**src/rtl/res_reader.sv**
```systemverilog
// Result SRAM drain: reads one ping/pong bank group row by row and streams 512-bit rows through a credit-limited FWFT FIFO.
// Optional macro RES_RD_STALL_CNT_EN adds a saturating downstream-stall counter output (stall_cnt).
module res_reader #(
  parameter int RD_LAT     = 1,
  parameter int FIFO_DEPTH = 4,
  parameter int BANK_DEPTH = 2048
) (
  input  logic         clk,
  input  logic         rst_n,
  input  logic         start,
  input  logic         rd_req,
  input  logic         rd_bank,
  input  logic [11:0]  rd_len,
  output logic         rce0,
  output logic         rce1,
  output logic         rce2,
  output logic         rce3,
  output logic         rce4,
  output logic         rce5,
  output logic         rce6,
  output logic         rce7,
  output logic [14:0]  rraddr0,
  output logic [14:0]  rraddr1,
  output logic [14:0]  rraddr2,
  output logic [14:0]  rraddr3,
  output logic [14:0]  rraddr4,
  output logic [14:0]  rraddr5,
  output logic [14:0]  rraddr6,
  output logic [14:0]  rraddr7,
  input  logic [127:0] rrdata0,
  input  logic [127:0] rrdata1,
  input  logic [127:0] rrdata2,
  input  logic [127:0] rrdata3,
  input  logic [127:0] rrdata4,
  input  logic [127:0] rrdata5,
  input  logic [127:0] rrdata6,
  input  logic [127:0] rrdata7,
  output logic [511:0] out_data,
  output logic         out_valid,
  input  logic         out_ready,
  output logic         busy,
  output logic         done
`ifdef RES_RD_STALL_CNT_EN
  ,
  output logic [31:0]  stall_cnt
`endif
);

  localparam int PW = $clog2(FIFO_DEPTH);
  localparam int CW = PW + 1;

  typedef enum logic [1:0] {S_IDLE, S_READ, S_DRAIN} state_t;

  state_t             r_state;
  logic               r_bank;
  logic [11:0]        r_len;
  logic [11:0]        r_issued;
  logic [11:0]        r_popped;
  logic [RD_LAT-1:0]  r_pipe_p0;
  logic               r_rce_ping;
  logic               r_rce_pong;
  logic [14:0]        r_addr_ping;
  logic [14:0]        r_addr_pong;
  logic               r_done;
  logic               r_busy;
  logic [511:0]       r_mem [FIFO_DEPTH];
  logic [PW-1:0]      r_wr_ptr;
  logic [PW-1:0]      r_rd_ptr;
  logic [CW-1:0]      r_count;

  logic [CW-1:0]      w_inflight;
  logic [CW:0]        w_credit_used;
  logic               w_issue;
  logic               w_push;
  logic               w_pop;
  logic               w_last_pop;
  logic [11:0]        w_len;
  logic [511:0]       w_push_data;

  always_comb begin
    w_inflight = '0;
    for (int i = 0; i < RD_LAT; i++) begin
      w_inflight = w_inflight + {{(CW-1){1'b0}}, r_pipe_p0[i]};
    end
  end

  // Credits count both buffered rows and reads still in the SRAM pipe, so a push never finds the FIFO full.
  assign w_credit_used = {1'b0, r_count} + {1'b0, w_inflight};
  assign w_issue       = (r_state == S_READ) && (r_issued < r_len) &&
                         (w_credit_used < (CW+1)'(FIFO_DEPTH));
  assign w_push        = r_pipe_p0[RD_LAT-1];
  assign w_pop         = out_valid && out_ready;
  assign w_last_pop    = w_pop && ((r_popped + 12'd1) == r_len);
  assign w_len         = (rd_len > 12'(BANK_DEPTH)) ? 12'(BANK_DEPTH) : rd_len;
  assign w_push_data   = r_bank ? {rrdata7, rrdata6, rrdata5, rrdata4}
                                : {rrdata3, rrdata2, rrdata1, rrdata0};

  always_ff @(posedge clk or negedge rst_n) begin
    if (!rst_n) begin
      r_state     <= S_IDLE;
      r_bank      <= 1'b0;
      r_len       <= '0;
      r_issued    <= '0;
      r_popped    <= '0;
      r_pipe_p0   <= '0;
      r_rce_ping  <= 1'b0;
      r_rce_pong  <= 1'b0;
      r_addr_ping <= '0;
      r_addr_pong <= '0;
      r_done      <= 1'b0;
      r_busy      <= 1'b0;
      r_wr_ptr    <= '0;
      r_rd_ptr    <= '0;
      r_count     <= '0;
    end else if (start) begin
      r_state    <= S_IDLE;
      r_issued   <= '0;
      r_popped   <= '0;
      r_pipe_p0  <= '0;
      r_rce_ping <= 1'b0;
      r_rce_pong <= 1'b0;
      r_done     <= 1'b0;
      r_busy     <= 1'b0;
      r_wr_ptr   <= '0;
      r_rd_ptr   <= '0;
      r_count    <= '0;
    end else begin
      r_done     <= 1'b0;
      r_rce_ping <= 1'b0;
      r_rce_pong <= 1'b0;
      r_pipe_p0[0] <= w_issue;
      for (int i = 1; i < RD_LAT; i++) begin
        r_pipe_p0[i] <= r_pipe_p0[i-1];
      end
      if (w_push) r_wr_ptr <= r_wr_ptr + 1'b1;
      if (w_pop)  r_rd_ptr <= r_rd_ptr + 1'b1;
      case ({w_push, w_pop})
        2'b10:   r_count <= r_count + 1'b1;
        2'b01:   r_count <= r_count - 1'b1;
        default: r_count <= r_count;
      endcase
      case (r_state)
        S_IDLE: begin
          if (rd_req) begin
            r_bank   <= rd_bank;
            r_len    <= w_len;
            r_issued <= '0;
            r_popped <= '0;
            if (w_len == 12'd0) begin
              r_done <= 1'b1;
            end else begin
              r_state <= S_READ;
              r_busy  <= 1'b1;
            end
          end
        end
        S_READ: begin
          if (w_issue) begin
            if (r_bank) begin
              r_rce_pong  <= 1'b1;
              r_addr_pong <= {r_issued[10:0], 4'b0000};
            end else begin
              r_rce_ping  <= 1'b1;
              r_addr_ping <= {r_issued[10:0], 4'b0000};
            end
            r_issued <= r_issued + 12'd1;
            if ((r_issued + 12'd1) == r_len) r_state <= S_DRAIN;
          end
          if (w_pop) r_popped <= r_popped + 12'd1;
        end
        S_DRAIN: begin
          if (w_pop) r_popped <= r_popped + 12'd1;
          if (w_last_pop) begin
            r_done  <= 1'b1;
            r_busy  <= 1'b0;
            r_state <= S_IDLE;
          end
        end
        default: r_state <= S_IDLE;
      endcase
    end
  end

  // Row storage carries no reset; pointers and count alone define what is valid.
  always_ff @(posedge clk) begin
    if (w_push) r_mem[r_wr_ptr] <= w_push_data;
  end

`ifdef RES_RD_STALL_CNT_EN
  logic [31:0] r_stall_cnt;

  always_ff @(posedge clk or negedge rst_n) begin
    if (!rst_n) begin
      r_stall_cnt <= '0;
    end else if (start || ((r_state == S_IDLE) && rd_req)) begin
      r_stall_cnt <= '0;
    end else if (out_valid && !out_ready && (r_stall_cnt != 32'hFFFF_FFFF)) begin
      r_stall_cnt <= r_stall_cnt + 32'd1;
    end
  end

  assign stall_cnt = r_stall_cnt;
`endif

  assign out_valid = (r_count != '0);
  assign out_data  = out_valid ? r_mem[r_rd_ptr] : '0;
  assign busy      = r_busy;
  assign done      = r_done;

  assign rce0 = r_rce_ping;
  assign rce1 = r_rce_ping;
  assign rce2 = r_rce_ping;
  assign rce3 = r_rce_ping;
  assign rce4 = r_rce_pong;
  assign rce5 = r_rce_pong;
  assign rce6 = r_rce_pong;
  assign rce7 = r_rce_pong;

  assign rraddr0 = r_addr_ping;
  assign rraddr1 = r_addr_ping;
  assign rraddr2 = r_addr_ping;
  assign rraddr3 = r_addr_ping;
  assign rraddr4 = r_addr_pong;
  assign rraddr5 = r_addr_pong;
  assign rraddr6 = r_addr_pong;
  assign rraddr7 = r_addr_pong;

endmodule

```
**config.mk**
```make
export PLATFORM = asap7
export DESIGN_NAME = res_reader
export DESIGN_NICKNAME = d
export VERILOG_FILES = /design/src/rtl/res_reader.sv
export SDC_FILE = /design/constraint.sdc
export NUM_CORES = 2
export LEC_CHECK = 0
export BUFFER_PORTS_ARGS = -buffer_cell BUFx2_ASAP7_75t_R
export CORE_AREA = 1 1 56.4 56.6
export CORNER = BC
export DETAILED_ROUTE_END_ITERATION = 8
export DIE_AREA = 0 0 57.4 57.6
export HOLD_SLACK_MARGIN = 12.0
export PLACE_DENSITY = 0.71
export SYNTH_ARGS = -nofsm -noshare
export SYNTH_HDL_FRONTEND = slang
export SYNTH_SLANG_ARGS = --single-unit
```
**constraint.sdc**
```tcl
# times in ps, capacitances in fF
create_clock -name clk -period 220 [get_ports clk]
set_clock_uncertainty 5 [all_clocks]
set_input_delay 44 -clock clk [delete_from_list [all_inputs] [get_ports clk]]
set_output_delay 44 -clock clk [all_outputs]
set_load 2 [all_outputs]
```
## Yosys cells after proc, flatten, opt, wreduce, memory -nomap -nowiden

Memory sizes are Yosys's and may differ from the RTL's.
Cells that the tools add are included.

- Bits in writable memories: 2048
- Memories kept: 1
- Register bits after elaboration: 73
- Logic and storage cells: 105
- Output and inout port bits: 643
- Bits of input ports: 1042

Memories:

| memory | depth | width | rd ports | clocked after memory_dff | write ports | RTL line | RTL |
|---|---|---|---|---|---|---|---|
| r_mem | 4 | 512 | 1 | 0 | 1 | 66 | `logic [511:0] r_mem [FIFO_DEPTH];` |

- Muxes and demuxes: 44
- Order comparisons: 3
- $add $sub $neg: 7
- Equality and inequality tests: 12
- Reductions and logical operators: 21
- Bitwise gates (word level): 2

Operator list:

| operator | count |
|---|---|
| $mux 512 | 2 |
| $mux 12 | 6 |
| $pmux 12 s2 | 2 |
| $add 12x1->12 const B | 2 |
| $eq 12x12->1 | 2 |
| $mux 2 | 10 |
| $mux 1 | 19 |
| $reduce_bool 3->1 | 5 |
| $gt 12x12->1 const B | 1 |
| $logic_not 12->1 | 1 |
| $lt 12x12->1 | 1 |
| $ne 3x3->1 const B | 4 |
| $reduce_and 4->1 | 3 |
| $reduce_and 3->1 | 3 |
| $pmux 2 s3 | 1 |
| $pmux 3 s2 | 1 |
| $reduce_and 5->1 | 1 |
| $add 2x1->2 const B | 2 |
| $add 3x1->4 | 1 |
| $eq 2x1->1 const B | 2 |
| $eq 2x2->1 const B | 2 |
| $logic_and 1x1->1 | 4 |
| $lt 4x3->1 const B | 1 |
| $pmux 1 s2 | 2 |
| 9 further kinds | 11 |

## Longest topological paths before layout

- Depth in word-level cells: 7
- Mapped depth: 11
- Gate-level depth less buffers: 8

## Worst setup path after synthesis

Ideal clock, no wire load.

- Path type: register to register
- From: reg r_issued[2]
- To: reg r_addr_ping[10], in the netlist rraddr0[10]
- Clock period less this slack: 257.2 ps
- Data required time: 199.9 ps
- Slack: -37.2 ps
- Buffers on the path: 2
- Library setup time: 15.1 ps
- Stages on the path, launching flop included: 11
- Data arrival time: 237.1 ps
- Path through: DFFASRHQNx1 XNOR2x2 OA21x2 AO32x1 AO221x1 AO211x2 INVx2 BUFx3 NAND2x1 BUFx3 AOI21x1

- Cells in the longest elaborated chain, start to end: 4

Ends and longest elaborated chain:

| item | RTL line | RTL |
|---|---|---|
| start, declared | 57 | `logic [11:0] r_issued;` |
| start signal, assigned | 166 | `r_issued <= r_issued + 12'd1;` |
| $lt 12x12->1 | 89 | `assign w_issue = (r_state == S_READ) && (r_issued < r_len) &&` |
| $logic_and 1x1->1 (2 in a row) | 89 |  |
| $reduce_and 4->1 (no source line) | - |  |
| end signal, assigned | 164 | `r_addr_ping <= {r_issued[10:0], 4'b0000};` |
| end, declared | 62 | `logic [14:0] r_addr_ping;` |

No other way between the ends.
A chain may end at the register's enable or synchronous reset.

## Worst setup path after layout

- From: reg r_rd_ptr[0]
- To: out out_data[204]

- Cells in the longest elaborated chain, start to end: 2

Ends and longest elaborated chain:

| item | RTL line | RTL |
|---|---|---|
| start, declared | 68 | `logic [PW-1:0] r_rd_ptr;` |
| start signal, assigned | 136 | `if (w_pop) r_rd_ptr <= r_rd_ptr + 1'b1;` |
| $mem_v2 4x512 | - |  |
| $mux 512 | 206 | `assign out_data = out_valid ? r_mem[r_rd_ptr] : '0;` |
| end, declared | 38 | `output logic [511:0] out_data,` |

No other way between the ends.

==> reports/metrics.cfg <==
[run_status]
status=finished, violations left
violations=setup timing

[synth]
synth_xor_area_frac=0.00465
synth-seq-cells=2121
yosys.area_share.adder=0.000258
seq_area_frac_synth=0.409
synth_ff_type=DFFHQNx1
netlist_area_um2=1530
synth_simple_gate_area_share=0.214
ys_warn_count=1
yosys.cell_types.count=40
syn_avg_cell_area_um2=0.124
synth_top_area_frac=0.391
synth_area_leaders=DFFHQNx1 (39%), NAND2x1 (18%), OA21x2 (17%)
syn_inst=12312
synth_top_cell_by_area=DFFHQNx1
synth_comb_area_leader=compound AO/OA/AOI/OAI gates
synth_compound_area_frac=0.287
async_flop_share=0.0344

[placement]
routabilityCongestion=0.830
hpwl_um=32900
port_buffers=1652

[detailed_routing]
avgRoutedWirePerCell_um=2.93
detail_route.iter0.violations=3265
drtAntennaViolNets=0
drc=0
routed_wl_um=55700
vias_per_cell=7.71
dr.pass1.iters=5
num_vias=146811

[worst_setup_path]
worst-path-stages=7
worstPathCellList=BUFx6f, BUFx12f, BUFx10, NAND2x1, OA211x2, OA21x2, BUFx2
cpLargestDelayFamily=buffers and inverters
criticalPathCategory=reg2out
max_stage_delay_ps=46
critPathSlowestCell=DFFASRHQNx1
crit_buf_inv=4
timing.rr.end=r_mem[0][92]$_DFFE_PP_
cp.arrival_ps=323
cp-start-kind=flip-flop
cp-endpoint=out_data[204]
critPathRequiredTime_ps=171
cp_max_fo=32
critPathCaptureType=output pin
r2r_cells=6
rrSetupSlack_ps=-101
crit_start=r_rd_ptr[0]$_DFFE_PN0P_
rr_startpoint=r_bank$_DFFE_PN0P_

[die]
die_h_um=57.6
core_area_um2=3060
num_rows=205
start_util=0.499
io_pins=1685
dieArea_um2=3310
die_w_um=57.4

[timing]
rsz0062_at_grt=yes
fin_setup_tns_ps=-170067
final-hold-violation-count=0
fin_crit_ps=372
worstMarginPinSlew_ps=176
post-route-period-util=1.69
clock.fmax_ghz=2.69
layout_setup_ws_ps=-152
setup_viol=2643
slew_violations=0
slew_headroom=0.449

[cts]
cts.path.max_buffers=4
path_clk_slew_ps=14
cts-buffers-inserted=113
cts_tree=built
h-tree-depth=3
cts.sinks=2121
cts_root_buf=BUFx16f
clock_latency_ps=100

[pwr]
ir_worst_vdd_uv=14500
switching_power_mw=26.9
switching_share=0.344
p_clk_frac=0.175
power.density_nw_per_um2=37600
intPower_mw=51.4
power_frac_comb=0.481
seqPwrFrac=0.344
leakagePower_nw=1440

[min_path]
hold_path.class=in2reg
whs_path_depth=6

[final_layout]
diodes=0
postLayoutCoreUtil=0.680
area_growth_pct=36.3
layout-drive-gt1-share=0.615
num-fill-cells=12329
layout.nets=19379

[grt]
grt_max_degree=96
grt-ovfl-total=0
grt_pass1_wl_um=71300
grt_pass1_vias=121163
grtUsageTotal=0.171

[flow_run]
drv_cap=0

## repair_timing
item | in CTS | in global routing
hold buffers | 2913 | 1529
hold endpoints to repair | 2193 | 1111
setup buffers | 0 | 24
cloned | 0 | 20
setup endpoints to repair | 2578 | 2671
gates resized for setup | 44 | 117
pin swaps | 31 | 37
## cells in the mapped netlist (2+ instances only)
| master | count |
|---|---|
| AO21x1 | 535 |
| AO22x1 | 7 |
| AND4x1 | 5 |
| OAI21x1 | 19 |
| AO32x1 | 3 |
| XNOR2x1 | 3 |
| OR2x2 | 8 |
| NAND3x1 | 2 |
| AOI21x1 | 17 |
| BUFx3 | 6 |
| OR3x1 | 27 |
| NAND2x1 | 3093 |
| OR4x1 | 14 |
| INVx1 | 1090 |
| AO211x2 | 2 |
| DFFHQNx1 | 2048 |
| AND3x1 | 34 |
| INVx2 | 2 |
| OAI22x1 | 9 |
| XNOR2x2 | 28 |
| XOR2x2 | 13 |
| OR5x1 | 7 |
| BUFx6f | 3 |
| DFFASRHQNx1 | 73 |
| BUFx2 | 1091 |
| OA21x2 | 2590 |
| NOR2x1 | 12 |
| AO221x1 | 3 |
| AND2x2 | 528 |
| MAJx2 | 3 |
| OA211x2 | 1028 |
## layout by cell type, fill, tap and decap left out, types with 35 or more instances in the layout
master	synthesis	layout
AND2x2	528	525
BUFx24	0	123
TIEHIx1	1	73
INVx1	1090	1088
BUFx6f	3	365
DFFHQNx1	2048	2048
BUFx12f	0	35
BUFx2	1091	6086
OA211x2	1028	1028
OA21x2	2590	2590
NAND2x1	3093	3088
AO21x1	535	535
BUFx3	6	399
DFFASRHQNx1	73	73
## worst reg2reg max path: cells and delay by family (launching register included)
kind	cells	stage delay (ps)
AOI/OAI and AO/OA	2	51
buffers and inverters	3	158
DFF	1	47
and+or+nand+nor	1	52
## worst min-delay path by stage
| stage | startpoint | to | slack [ps] |
|---|---|---|---|
| finish | rrdata5[10] | r_mem[2][138]$_DFFE_PP_ | 18 |
| global route | rrdata2[123] | r_mem[1][379]$_DFFE_PP_ | 11 |
| CTS | rrdata5[19] | r_mem[1][147]$_DFFE_PP_ | -43 |
| detailed placement | busy$_DFFE_PN0P_ | busy$_DFFE_PN0P_ | 35 |
| global placement | busy$_DFFE_PN0P_ | busy$_DFFE_PN0P_ | 34 |
| floorplan | rst_n | busy$_DFFE_PN0P_ | 22 |
## cell type report
| class | instances | area [µm²] | area share |
|---|---|---|---|
| clock buffer | 165 | 59.3 | 0.0285 |
| tie | 105 | 4.59 | 0.00221 |
| tap | 617 | 18.0 | 0.00864 |
| clock inverter | 39 | 5.28 | 0.00253 |
| multi-input combinational | 7997 | 775 | 0.372 |
| sequential | 2121 | 625 | 0.300 |
| inverter | 1092 | 47.9 | 0.0230 |
| timing repair buffer | 6907 | 547 | 0.263 |
## routing by layer
metal	wire [µm]	GRT usage
M2	16000	0.361
M3	25800	0.332
M4	9100	0.0737
M5	4500	0.0695
M6	145	0.00127
M7	211	0.00770
## registers in the layout, indices dropped and copies added, names as in the netlist, 2 cells and up
name and cells:
r_count 3, r_issued 12, r_len 12, r_mem 2048, r_popped 12, r_rd_ptr 2
r_state 2, r_wr_ptr 2, rraddr0 11, rraddr4 11
## stage by stage
| step | instance area, µm² | hold WS, ps | total power, mW | std cells | setup slack (ps) |
|---|---|---|---|---|---|
| 2_1_floorplan | 1530 | 22.1 | 53.7 | 12415 | -33.2 |
| 6_report | 2080 | 17.7 | 78.3 | 19043 | -152 |
| 3_3_place_gp | 1680 | 33.6 | 60.9 | 14353 | -42.2 |
| 3_5_place_dp | 1680 | 34.7 | 61.3 | 14353 | -47.0 |
| 5_1_grt | 2080 | 10.5 | 79.8 | 19043 | -166 |
| 4_1_cts | 1960 | -43.0 | 76.0 | 17470 | -163 |
## logic make-up (layout without fill, tap and decap cells)
logic type / count (synthesis) / in the layout
other: 2 / 105
XOR/XNOR: 44 / 44
AND/OR/NAND/NOR: 3735 / 3735
buffers and inverters: 2192 / 8203
adder cells (fa/ha/maj): 3 / 3
flip-flops: 2121 / 2121
AO/OA/AOI/OAI: 4215 / 4215
## power by group through the flow
stage	sequential, mW	combinational [mW]	clock (mW)
floorplan	26.9	26.8	0
global placement	27.2	33.7	0
detailed placement	27.3	34.0	0
CTS	26.8	35.5	13.7
global route	27.1	38.6	14.1
finish	27.0	37.7	13.7
(Power assumes the default switching activity.)
